$ cat config.mk
export PLATFORM = ihp-sg13g2
export DESIGN_NAME = hazard_ctrl
export DESIGN_NICKNAME = d
export VERILOG_FILES = /design/src/rtl/hazard_ctrl.sv
export SDC_FILE = /design/constraint.sdc
export NUM_CORES = 1
export LEC_CHECK = 0
export BUFFER_PORTS_ARGS = -buffer_cell sg13g2_buf_4
export CAP_MARGIN = 20
export CORE_MARGIN = 30
export CORE_UTILIZATION = 50
export DETAILED_ROUTE_END_ITERATION = 7
export HOLD_SLACK_MARGIN = 0.15
export PLACE_DENSITY = 0.77
export SKIP_CTS_REPAIR_TIMING = 1
export SLEW_MARGIN = 10
export SYNTH_ARGS = -nofsm -noshare
export SYNTH_HDL_FRONTEND = slang
export SYNTH_SLANG_ARGS = --single-unit
$ cat constraint.sdc
create_clock -name clk -period 1.57 [get_ports clk]
set_input_delay 0.2355 -clock clk [delete_from_list [all_inputs] [get_ports clk]]
set_output_delay 0.2355 -clock clk [all_outputs]
set_load 0.1 [all_outputs]
$ cat src/rtl/hazard_ctrl.sv
// Purpose : pipeline hazard control (scoreboard-based stall/forward selection plus mult/div busy tracking).
// Latency : stall, fwd_rs and fwd_rt are combinational; md_busy rises the cycle after a mult/div start.
// Backpressure: stall freezes PC/D and injects a bubble into E; the scoreboard and md counter never freeze.
//
// Ports:
//   clk, reset             rising-edge clock, synchronous active-high reset
//   d_rs, d_rt             D-stage source register numbers
//   d_use_rs, d_use_rt     D instruction actually reads rs / rt
//   d_tuse_rs, d_tuse_rt   cycles until each operand is needed (0..2)
//   d_a3, d_regwrite       D-stage destination register and write enable
//   d_tnew                 cycles after entering E until the result exists
//   d_md                   D instruction needs the mult/div unit
//   e_md_start             01 mult start, 10 div start, 00/11 none
//   stall                  hazard detected for the D instruction
//   fwd_rs, fwd_rt         0 = register file, k+1 = forward from tracked stage k
//   md_busy                mult/div unit busy
module hazard_ctrl #(
    parameter int NSTAGE  = 3,
    parameter int TW      = 3,
    parameter int MUL_LAT = 5,
    parameter int DIV_LAT = 10,
    parameter int FW      = $clog2(NSTAGE + 1)
) (
    input  logic          clk,
    input  logic          reset,
    input  logic [4:0]    d_rs,
    input  logic [4:0]    d_rt,
    input  logic          d_use_rs,
    input  logic          d_use_rt,
    input  logic [1:0]    d_tuse_rs,
    input  logic [1:0]    d_tuse_rt,
    input  logic [4:0]    d_a3,
    input  logic          d_regwrite,
    input  logic [TW-1:0] d_tnew,
    input  logic          d_md,
    input  logic [1:0]    e_md_start,
    output logic          stall,
    output logic [FW-1:0] fwd_rs,
    output logic [FW-1:0] fwd_rt,
    output logic          md_busy
);

    localparam int MAXLAT = (DIV_LAT > MUL_LAT) ? DIV_LAT : MUL_LAT;
    localparam int CW     = $clog2(MAXLAT + 1);

    // Scoreboard: entry 0 is the instruction currently in E, entry k is k stages further on.
    logic          sb_vld  [NSTAGE];
    logic [4:0]    sb_a3   [NSTAGE];
    logic [TW-1:0] sb_tnew [NSTAGE];

    logic [NSTAGE-1:0] live;
    logic              rs_hazard;
    logic              rt_hazard;
    logic              md_hazard;
    logic              md_start_vld;
    logic [CW-1:0]     md_cnt;

    // ------------------------------------------------------------------
    // Scoreboard shift; tnew counts down toward 0 as the entry ages.
    // ------------------------------------------------------------------
    always_ff @(posedge clk) begin
        if (reset) begin
            for (int k = 0; k < NSTAGE; k++) begin
                sb_vld[k]  <= 1'b0;
                sb_a3[k]   <= 5'd0;
                sb_tnew[k] <= '0;
            end
        end else begin
            if (stall) begin
                sb_vld[0]  <= 1'b0;
                sb_a3[0]   <= 5'd0;
                sb_tnew[0] <= '0;
            end else begin
                sb_vld[0]  <= d_regwrite;
                sb_a3[0]   <= d_a3;
                sb_tnew[0] <= d_tnew;
            end
            for (int k = 1; k < NSTAGE; k++) begin
                sb_vld[k]  <= sb_vld[k-1];
                sb_a3[k]   <= sb_a3[k-1];
                sb_tnew[k] <= (sb_tnew[k-1] != '0) ? sb_tnew[k-1] - 1'b1 : '0;
            end
        end
    end

    always_comb begin
        live = '0;
        for (int k = 0; k < NSTAGE; k++) begin
            live[k] = sb_vld[k] && (sb_a3[k] != 5'd0);
        end
    end

    // ------------------------------------------------------------------
    // Operand hazards and forward selection. The loop runs oldest to
    // youngest so the youngest matching entry decides the forward select;
    // a young match whose result is not ready blocks forwarding from any
    // older copy of the same register.
    // ------------------------------------------------------------------
    always_comb begin
        rs_hazard = 1'b0;
        rt_hazard = 1'b0;
        fwd_rs    = '0;
        fwd_rt    = '0;
        for (int k = NSTAGE - 1; k >= 0; k--) begin
            if (d_use_rs && (d_rs != 5'd0) && live[k] && (sb_a3[k] == d_rs)) begin
                if (32'(sb_tnew[k]) > 32'(d_tuse_rs)) begin
                    rs_hazard = 1'b1;
                end
                fwd_rs = (sb_tnew[k] == '0) ? FW'(k + 1) : '0;
            end
            if (d_use_rt && (d_rt != 5'd0) && live[k] && (sb_a3[k] == d_rt)) begin
                if (32'(sb_tnew[k]) > 32'(d_tuse_rt)) begin
                    rt_hazard = 1'b1;
                end
                fwd_rt = (sb_tnew[k] == '0) ? FW'(k + 1) : '0;
            end
        end
    end

    // ------------------------------------------------------------------
    // Mult/div busy counter. A start in E already blocks a md instruction
    // in D even though the counter only loads on the following edge.
    // ------------------------------------------------------------------
    assign md_start_vld = (e_md_start == 2'b01) || (e_md_start == 2'b10);

    always_ff @(posedge clk) begin
        if (reset) begin
            md_cnt <= '0;
        end else if (e_md_start == 2'b01) begin
            md_cnt <= CW'(MUL_LAT);
        end else if (e_md_start == 2'b10) begin
            md_cnt <= CW'(DIV_LAT);
        end else if (md_cnt != '0) begin
            md_cnt <= md_cnt - 1'b1;
        end
    end

    assign md_busy   = (md_cnt != '0);
    assign md_hazard = d_md && (md_busy || md_start_vld);
    assign stall     = rs_hazard || rt_hazard || md_hazard;

endmodule

==> results list, run 1 <==
* Mean Syn Cell Area: 15.9 sq um
- Hold timing on the final database bottoms out at a slack of 241 ps.
- In the synthesized netlist, the number of instances is 218.
- The number of global-route vias before repair came to 1,719.
- Wire per inst: 22.1 microns
- Once the floorplan was initialized, standard cells occupied 52.8% of the core.
- Max capacitance violation total: 0
- Number of instances in the placed design: 291
* Final setup violating endpoints: 3
- Count of standard-cell rows: 21
- For this run, the slowest stage of the critical path takes 210 ps.
* Number of inserted diodes: 0
- Detailed placement ended at an HPWL of 5540 microns.
- Global routing used 4.77% of the available tracks.
- First-pass GRT wire length: 10,600 microns
* Number of distinct standard cells referenced by the synthesized netlist: 24
- Across the routed clock network, the largest skew measured is 6.57 ps.
- After synthesis, flip-flops and latches occupy 43.9% of the total area.
- The mapped netlist covers 0.00346 sq mm.
- Cells along the critical path: or4_1, o21ai_1, buf_2, nor4_2, a22oi_1, nand4_1, buf_8
- In this run the worst hold path is classified as primary input to flip-flop.
* Length of routed Metal3 wiring: 3050 microns
- The finished layout holds 321 standard cells, fillers aside.
* Buffer levels on the longest clock path: 2
- Across the placement rows, the number of tap cells is 0.
- Number of H-tree levels: 3
* Hold violation count in the final report: 0
- At the worst endpoint, the required time is 1330 ps.
- The detailed router placed 1,784 vias in this run.
- Routability-driven placement finished with a final weighted congestion of 0.503.
- Number of buffers created by CTS: 9
* Most instantiated cells after synthesis: sg13g2_dfrbpq_1, sg13g2_xnor2_1, sg13g2_nor2b_1, sg13g2_a21oi_1, sg13g2_o21ai_1
* Clock edge transition at the registers on the reported setup and hold paths: 40 ps
- Pins over their fanout limit: 0
- The worst setup path is of the flip-flop to output pin kind.
- The number of pins exceeding their max-slew limit in the final report was 0.
* Relative area change from synthesis to final layout: 34.3%
- Number of synthesized register bits: 31
- Final critical delay including setup and external delays: 1600 ps
* Clock latency of the later-clocked register in the worst-skew pair: 230 ps
- 36 I/O pins were placed.
* Cell type with the largest total area after synthesis: sg13g2_dfrbpq_1
- The root buffer cell chosen for the clock tree is sg13g2_buf_4.
- Leakage dissipation: 0.145 uW
* DRC marker count from the first detailed-route iteration: 55
* Violated checks: setup timing
* Unrepaired setup endpoints after global routing: yes
- Die Y-Extent: 143 microns
* Area of the core: 0.00655 sq mm
- At the pin with the least slew margin, the transition time is 238 ps.
- The run finished, with violations left.
- Data on the critical path arrives at its endpoint at 1370 ps.
* Clock sinks: 31
- Peak supply drop: 0.00244 V
* Most common cell in the netlist: sg13g2_dfrbpq_1
* Congestion Overflow GR: 0
- Type of origin of the critical path: flip-flop
- The initial antenna violation count was 0.
- Cell area power density: 384 mW/mm^2
- Dominant synthesized flop cell: sg13g2_dfrbpq_1
- Leading post-synthesis cells by cell area: sg13g2_dfrbpq_1, sg13g2_xnor2_1, sg13g2_nor2b_1, sg13g2_a21oi_1, sg13g2_o21ai_1
- Worst Slack Setup Final: -32.0 ps
- Final period utilization: 102%
- Wires add up to 7090 microns.
- Metal4 WL: 186 microns
- Using the TritonRoute via totals, the vias-per-cell ratio works out to 5.56.
- Max_slew headroom: 90.5%
* Setup crit end kind: output pin
- Achievable clock frequency: 624 MHz
- # port buffers: 35
* CP max-delay cell: sg13g2_dfrbpq_2
- Counting the fill cells in the layout gives 324.
- For this run, the number of Yosys warnings is 1.
* Top-area cell type share of the netlist area: 43.9%
- The die is 143 microns wide.
- For this run, the post-layout net count is 352.
- Along the worst path, the maximum fanout reaches 4.
- Largest net degree at the start of global routing: 9
- Power comes to 1780 uW.
* Remaining antenna violation count: 0
* Fraction of layout instances using a drive strength above 1: 22.1%
- Routed length on Metal2: 3850 microns
* Number of optimization iterations in the first detailed-route pass: 4
- Number of design rule violations left after detail routing: 0
- TritonCTS built the clock tree.
- Die area: 0.0205 sq mm
-- stage by stage --
stage	util [%]	instance area (sq um)	worst slack [ps]	TNS, ps
floorplan	-	3680	-383	-975
CTS	66.5	4360	-113	-464
finish	70.9	4650	-32.0	-71.6
global placement	64.4	4220	68.6	0
global route	70.9	4650	-143	-507
detailed placement	64.4	4220	71.9	0
-- registers in the layout (all words and copies together) (netlist names) --
signal,count
sb_a3,15
sb_tnew,9
md_cnt,4
sb_vld,3
-- cells by family (layout without fill, tap and decap cells) --
family | after synthesis | in the layout | share of synthesized area (%)
simple gates | 100 | 100 | 28.8
buf+inv | 15 | 88 | 3.41
compound gates | 41 | 41 | 11.1
other cells | 1 | 31 | 0.210
flops | 31 | 31 | 43.9
xor+xnor | 30 | 30 | 12.6
-- per-layer routing --
metal / track usage (%) / vias to the layer above / share of wire, %
Metal5: 0 / - / 0
Metal4: 0.113 / 0 / 2.6
Metal3: 7.24 / 39 / 43
Metal2: 12.3 / 783 / 54
Metal1: - / 962 / -
-- critical path: cells and delay by family (launching register included) --
kind | cells | cell delay (ps)
flops | 1 | 210
compound gates | 2 | 260
buf+inv | 2 | 260
simple gates | 3 | 420
-- final cells by class --
type | count | area (sq um) | share of cell area, %
clock buffer | 9 | 131 | 2.81
clock inverter | 1 | 5.44 | 0.117
inverter | 8 | 43.5 | 0.937
multi-input combinational | 171 | 1890 | 40.7
sequential | 31 | 1540 | 33.1
tie | 31 | 225 | 4.84
timing repair buffer | 70 | 815 | 17.5
-- layout by cell type, fill, tap and decap left out, types with 11 or more instances in the layout --
cell / count
sg13g2_dfrbpq_1: 20
sg13g2_nor2b_1: 18
sg13g2_xnor2_1: 26
sg13g2_tiehi: 31
sg13g2_nand2b_1: 15
sg13g2_buf_1: 31
sg13g2_buf_4: 39
sg13g2_a21oi_1: 15
sg13g2_o21ai_1: 16
sg13g2_nor2_1: 11
sg13g2_nand2_1: 13
sg13g2_dfrbpq_2: 11
-- where the power goes --
| part | switching, uW | total, uW | internal [uW] |
|---|---|---|---|
| clock | 183 | 394 | 211 |
| sequential | 24.1 | 1140 | 1110 |
| combinational | 128 | 253 | 125 |
| total | 335 | 1780 | 1450 |
-- path summary, 6_finish.rpt --
check / depth (start not counted) / to / slack (ps) / from
max: 7 / stall / -30 / sb_a3[0][0]
min reg2reg: 1 / sb_vld[0][1] / 280 / sb_vld[0][0]
min: 4 / sb_a3[0][1] / 240 / d_a3[1]
max reg2reg: 9 / sb_tnew[0][0] / 150 / sb_a3[0][0]
Note: power is estimated with default switching activity, not from simulation.
==> run 2: changes to the inputs <==
==> constraint.sdc (replaced) <==
create_clock -name clk -period 1.65 [get_ports clk]
set_input_delay 0.2475 -clock clk [delete_from_list [all_inputs] [get_ports clk]]
set_output_delay 0.2475 -clock clk [all_outputs]
set_load 0.1 [all_outputs]
==> run 2 against run 1 <==
The run still ends with setup timing unresolved. Count of clock-buffer cells in the layout unchanged. Wire length increased by 1.4%. Critical path depth decreased by 1. Non-clock buffer count decreased by 14. Via count decreased by 3.5%. Register-to-register slack improved by 70 ps. Combinational power decreased by 8.3%. Highest routed layer unchanged. Cell count decreased by 4.4%. Power decreased by 5.3%.
==> results list, run 2 (same netlist as run 1, synthesis figures left out) <==
* Die Y-Extent: 143 microns
- Area used by multi-input combinational logic: 0.00185 sq mm
- The worst register-to-register path begins at sb_a3[0][9].
- For the final database, setup skew stands at 8.42 ps.
* Peak supply drop: 0.00288 V
* Outcome: finished, violations left
* Largest registers: sb_a3: 15 flops, sb_tnew: 9 flops, md_cnt: 4 flops
- In the final layout, the share of cells above drive strength 1 is 17.9%.
- Busiest metal layer after global routing: Metal2
- Startpoint-to-endpoint class of the critical path: flip-flop to output pin
* Drt total wl: 7190 microns
* Average vias per placed instance: 5.61
- Routing usage on Metal4: 0%
- Cell at the root of the clock tree: sg13g2_buf_4
- The number of global-route vias before repair was 1,712.
- Max capacitance violation total: 0
- Wire per inst: 23.4 microns
* Number of optimization iterations in the first detailed-route pass: 4
- Area of the core: 0.00655 sq mm
- The detailed router placed 1,721 vias in this run.
- DRC marker count from the first detailed-route iteration: 75
* CP Data Required Time: 1400 ps
- Top register by number of flip-flops: sb_a3
* Cell depth of the worst flop-to-flop path: 8
* Violated checks: setup timing
- Clock edge transition at the registers on the reported setup and hold paths: 40 ps
- Clock sinks: 31
- Final standard cell utilization of the core: 68.2%
- Path class of the lowest-slack min-delay path: primary input to flip-flop
* Worst Path Max Fanout: 4
* Number of buffers created by CTS: 9
* Final setup violating endpoints: 1
- 36 I/O pins were placed.
- In the global route stage, Metal2 resource usage came out at 12.7%.
* DPL Wire Length: 5690 microns
- # nets final: 338
* Final critical delay including setup and external delays: 1660 ps
- Metal3 Usage GRT: 7.39%
* Clock latency of the later-clocked register in the worst-skew pair: 220 ps
* Unrepaired setup endpoints after global routing: yes
- Pins over their fanout limit: 0
- Largest net degree at the start of global routing: 9
* Cell area power density: 378 mW/mm^2
- Global routing consumed, over all layers together, 4.87% of the routing resources.
- The repair_antennas step left the layout with diodes totalling 0.
- The die is 143 microns wide.
- Summing all placed instances gives a cell area of 0.00419 sq mm.
- Counting along the longest clock path gives a buffer depth of 2.
- Post-layout power: 1690 uW
- Final RePlAce weighted congestion: 0.507
- The register with the most flip-flops in the layout has 15 of them.
- Final max-slew violation count: 0
- After detailed routing, the number of remaining DRC violations is 0.
* Count of standard-cell rows: 21
* Data arrival, critical path: 1410 ps
- Number of H-tree levels: 3
- The worst setup path is launched from a flip-flop.
* Final Non-Filler Cells: 307
- Setup crit end kind: output pin
- Most common library cell in the layout ignoring fill and taps: sg13g2_buf_4
- The initial utilization of the core area, before any placement, comes to 52.8%.
- Capturing instance or port of the critical path: stall
* Measured slew at the worst slew-check pin: 236 ps
- Critical path origin: sb_a3[0][13]
* Achievable clock frequency: 603 MHz
* Die area: 0.0205 sq mm
- Worst Slack Setup Final: -9.38 ps
* Number of instances in the placed design: 287
- For this run the aggregate overflow at the end of global routing stands at 0.
- Max_slew headroom: 90.6%
- Compared with the post-synthesis result, the final layout area differs by 29.2%.
- Number of well taps: 0
* Worst setup slack for register-to-register paths: 220 ps
- The finished cells cover 0.00447 sq mm.
- Critical register-to-register path endpoint: sb_tnew[0][2]
- Summed over all cells, the static leakage comes to 0.153 uW.
- CTS tree: done
- Most frequent cells in the layout: sg13g2_buf_4, sg13g2_tiehi, sg13g2_dfrbpq_1, sg13g2_xnor2_1, sg13g2_buf_1
- After layout, the worst path uses 101% of the clock period.
* Fill count: 337
- Antenna violations before repair: 0
- # port buffers: 35
* First-pass GRT wire length: 11,000 microns
- Remaining antenna violation count: 0
- The sequential cells in the finished layout cover a total of 0.00153 sq mm.
* Hold violation count in the final report: 0
[run 2: cell types whose count changed in the layout (fill, tap and decap cells not counted), moves of 3 or more]
cell | before | now
sg13g2_dfrbpq_2 | 11 | 4
sg13g2_a21oi_2 | 3 | 0
sg13g2_dfrbpq_1 | 20 | 27
sg13g2_buf_1 | 31 | 21
sg13g2_a21oi_1 | 15 | 18
sg13g2_buf_2 | 4 | 0
[run 2: cell type report]
class	instances	share of cell area (%)
Clock inverter	1	0.122
Multi-Input combinational cell	171	41.4
Clock buffer	9	2.92
Timing Repair Buffer	56	15.4
Inverter	8	0.974
Tie cell	31	5.03
Sequential cell	31	34.1
[run 2: worst min path at each step]
stage / start / end / slack, ps / cells after the start
after CTS: d_regwrite / sb_vld[0][0] / 250 / 4
final: d_regwrite / sb_vld[0][0] / 270 / 4
after detailed placement: sb_vld[0][0] / sb_vld[0][1] / 270 / 1
after floorplan: sb_vld[0][0] / sb_vld[0][1] / 260 / 1
after global routing: d_regwrite / sb_vld[0][0] / 250 / 4
after global placement: sb_vld[0][0] / sb_vld[0][1] / 270 / 1
[run 2: worst max-delay path: stages, from the launching register on]
cell and delay, ps:
sg13g2_dfrbpq_1 220, sg13g2_or4_1 220, sg13g2_o21ai_1 180, sg13g2_a21oi_1 160, sg13g2_nand2_1 70, sg13g2_nand4_1 180
sg13g2_buf_8 160
[run 2: per-layer routing]
layer   share of wire (%)  wire length [microns]  up-vias
Metal1                  -                      -      933
Metal2                 55                   3950      756
Metal3                 43                   3120       32
Metal4                1.6                    114        0
Metal5                  0                      0        -
[run 2: report_power, final]
part	internal [uW]	total (uW)	switching, uW
Clock	201	376	175
Combinational	114	232	118
Sequential	1060	1080	25.1
[run 2: stage by stage]
| step | hold WS, ps | setup slack (ps) | setup TNS [ps] |
|---|---|---|---|
| floorplan | 258 | -327 | -720 |
| global placement | 266 | 80.4 | 0 |
| detailed placement | 266 | 70.8 | 0 |
| CTS | 255 | -50.9 | -125 |
| global route | 247 | -124 | -466 |
| finish | 267 | -9.38 | -9.38 |
==> run 3: changes to the inputs <==
--- a/config.mk
+++ b/config.mk
@@ -5,6 +5,7 @@
 export SDC_FILE = /design/constraint.sdc
 export NUM_CORES = 1
 export LEC_CHECK = 0
+export ABC_AREA = 1
 export BUFFER_PORTS_ARGS = -buffer_cell sg13g2_buf_4
 export CAP_MARGIN = 20
 export CORE_MARGIN = 30
==> run 3 against run 2 <==
Clock skew is 4.5 ps lower. The run now ends clean. Sequential power is essentially flat. Largest power group unchanged. Setup slack better by 150 ps. Clock power down 1%. Non-clock buffer count decreased by 18. First-iteration DRC count grew 6.7%. Sequential cell count unchanged. Register-to-register slack better by 100 ps. Synthesized cell count grew 6.4%. Highest routed layer unchanged. Largest cell class unchanged. Via count fell by 9.0%.
==> results list, run 3 <==
* Fraction of synthesized area in multiplexers: 0%
- The finished layout holds 308 standard cells, fillers aside.
- Startpoint-to-endpoint class of the critical path: flip-flop to output pin
* CTS tree: done
* Part of the Yosys area used for sequential elements: 45.0%
- The flow ran to the end, and the final reports show no timing, DRC or antenna violations.
* Remaining antenna violation count: 0
* Path class of the lowest-slack min-delay path: primary input to flip-flop
- Counting buffers and inverters, the worst setup path is 7 cells deep.
- The register with the most flip-flops in the layout has 15 of them.
- Drt total wl: 6210 microns
- Antenna violations before repair: 0
- Die area: 0.0202 sq mm
* Cell area power density: 406 mW/mm^2
- Measured slew at the worst slew-check pin: 181 ps
* Hold violation count in the final report: 0
- Once the floorplan was initialized, standard cells occupied 52.1% of the core.
- Number of buffers and inverters on the critical path: 1
- At the worst endpoint, the required time is 1400 ps.
- Clock tree synthesis found a total of 31 sinks.
- Among all cell types in the netlist, the one instantiated most often is sg13g2_nor2_1.
* Number of synthesized register bits: 31
- Final max-slew violation count: 0
- Unrepaired setup endpoints after global routing: no
- Fraction of layout instances using a drive strength above 1: 19.8%
- Peak supply drop: 0.00555 V
- After detailed placement, the total cell area comes to 0.00411 sq mm.
- Synthesized-area fraction occupied by ao, oa, aoi and oai cells: 6.18%
* Horizontal die dimension: 142 microns
- Area of all placed cells without fillers: 0.00427 sq mm
* Type of origin of the critical path: flip-flop
* Count of standard-cell rows: 21
* Critical register-to-register path endpoint: sb_a3[0][3]
* Congestion Overflow GR: 0
* Number of instances in the placed design: 298
- Instance count of the mapped netlist: 232
* Cell depth of the worst flop-to-flop path: 12
- The synthesized netlist occupies a cell area of 0.00338 sq mm.
- Most frequent cells in the layout: sg13g2_buf_4, sg13g2_nor2_1, sg13g2_nand2_1, sg13g2_dfrbpq_1, sg13g2_tiehi
- The signal on the critical path passes through xnor2_1, nand3_1, nor2b_2, and2_1, nand4_1, o21ai_1, buf_8.
- In this run the worst setup path begins at sb_a3[0][10].
- The tool flagged a number of max-cap violations equal to 0.
- Max_slew headroom: 92.8%
- Dominant synthesized flop cell: sg13g2_dfrbpq_1
* # nets final: 339
* Most common library cell in the layout ignoring fill and taps: sg13g2_buf_4
* Number of well taps: 0
* Worst Hold Margin: 189 ps
- Number of optimization iterations in the first detailed-route pass: 4
- Number of inserted diodes: 0
- Relative area change from synthesis to final layout: 26.3%
- Average vias per placed instance: 5.08
- Yosys synthesis warning count: 1
- The number of global-route vias before repair is 1,687.
- sb_a3 holds more flip-flops than any other register.
* Mean Syn Cell Area: 14.6 sq um
* Pins over their fanout limit: 0
- Clock latency on the worst-skew pair, taken at its later pin, is 220 ps.
- After synthesis, the largest family of logic cells by area is simple AND/OR/NAND/NOR gates.
- Setup crit end kind: output pin
- Capturing instance or port of the critical path: fwd_rs[0]
- Across all layers, the routed design uses 1,566 vias.
- No sink is reached through more buffers than the 2 on the longest clock path.
* Setup skew after layout: 3.91 ps
- The largest registers in the layout are sb_a3: 15 flops, sb_tnew: 9 flops, md_cnt: 4 flops.
* Top Ports: 36
- Detailed placement ended at an HPWL of 5220 microns.
- The count of buffers added on input and output ports is 35.
- Data arrival, critical path: 1260 ps
- CP max-delay cell: sg13g2_dfrbpq_1
* Most instantiated cells after synthesis: sg13g2_nor2_1, sg13g2_nand2_1, sg13g2_dfrbpq_1, sg13g2_xnor2_1, sg13g2_nand3_1
- After detailed routing, the average wire length per cell comes to 20.1 microns.
- Gate family responsible for the most delay along the worst path: simple AND/OR/NAND/NOR gates
- Final setup violating endpoints: 0
- In this run the critical register-to-register path is launched from md_cnt[0].
- In this run the biggest area consumer among cell types represents 45.0% of the synthesized area.
- Largest stage delay on the critical path: 220 ps
- Worst setup slack for register-to-register paths: 320 ps
- Of the total synthesized cell area, the portion taken by XOR and XNOR cells is 12.9%.
- The tree is rooted in a sg13g2_buf_4.
* Worst Path Max Fanout: 3
- Final RePlAce weighted congestion: 0.483
- At the end of the flow the core is filled with cells to 65.9%.
- Area of the core: 0.00648 sq mm
- For this design the static power due to leakage is 0.161 uW.
- The first routing iteration left 80 violations.
- Final period utilization: 91.5%
- Post-synthesis simple-gate area fraction: 32.3%
- First-pass GRT wire length: 9880 microns
- Number of distinct standard cells referenced by the synthesized netlist: 21
- Number of H-tree levels: 3
- The worst path in the final design needs a cycle of 1510 ps, including I/O delays and setup.
* Total Neg Setup Slack: 0 ps
- Achievable clock frequency: 663 MHz
- Global routing used 4.49% of the available tracks.
- Die Y-Extent: 142 microns
* Clock edge transition at the registers on the reported setup and hold paths: 40 ps
- TritonCTS created 9 clock buffers.
- Largest net degree at the start of global routing: 9
* Cell type with the largest total area after synthesis: sg13g2_dfrbpq_1
- Leading post-synthesis cells by cell area: sg13g2_dfrbpq_1, sg13g2_xnor2_1, sg13g2_nor2_1, sg13g2_nand2_1, sg13g2_nand3_1
- After detailed routing, the number of remaining DRC violations is 0.
- Fill count: 340
==> run 3: worst min-delay path by stage <==
stage	startpoint	to	slack, ps	cells past startpoint
after floorplan	sb_tnew[0][0]	sb_tnew[0][3]	260	1
after global placement	sb_vld[0][0]	sb_vld[0][1]	260	1
after detailed placement	sb_vld[0][0]	sb_vld[0][1]	260	1
after CTS	d_tnew[1]	sb_tnew[0][1]	180	2
after global routing	d_tnew[1]	sb_tnew[0][1]	170	2
final	d_a3[4]	sb_a3[0][4]	190	2
==> run 3: where the power goes <==
part	switching, uW	internal [uW]
combinational	144	118
sequential	25.9	1070
clock	171	201
==> run 3: cell type report <==
cell class	count	area, sq um	area share (%)
clock buffer	9	131	3.06
clock inverter	1	5.44	0.128
inverter	17	92.5	2.17
multi-input combinational	181	1740	40.9
sequential	31	1520	35.6
tie	31	225	5.27
timing repair buffer	38	550	12.9
==> run 3: routing by layer <==
layer	track usage, %	vias up	routed length [microns]
Metal4	0	0	36
Metal5	0	-	0
Metal1	-	889	-
Metal2	10.7	671	3300
Metal3	7.60	6	2870
==> run 3: metrics by stage <==
step           setup WS (ps)  power [uW]
2_1_floorplan           55.4        1280
3_3_place_gp             268        1360
5_1_grt                 18.0        1800
3_5_place_dp             244        1370
4_1_cts                 92.6        1740
6_report                 141        1730
==> run 3: kinds of logic (layout without fill, tap and decap cells) <==
family          after synthesis  in the layout
xor+xnor                     30             30
buf+inv                      19             65
simple gates                128            128
flops                        31             31
other cells                   1             31
compound gates               23             23
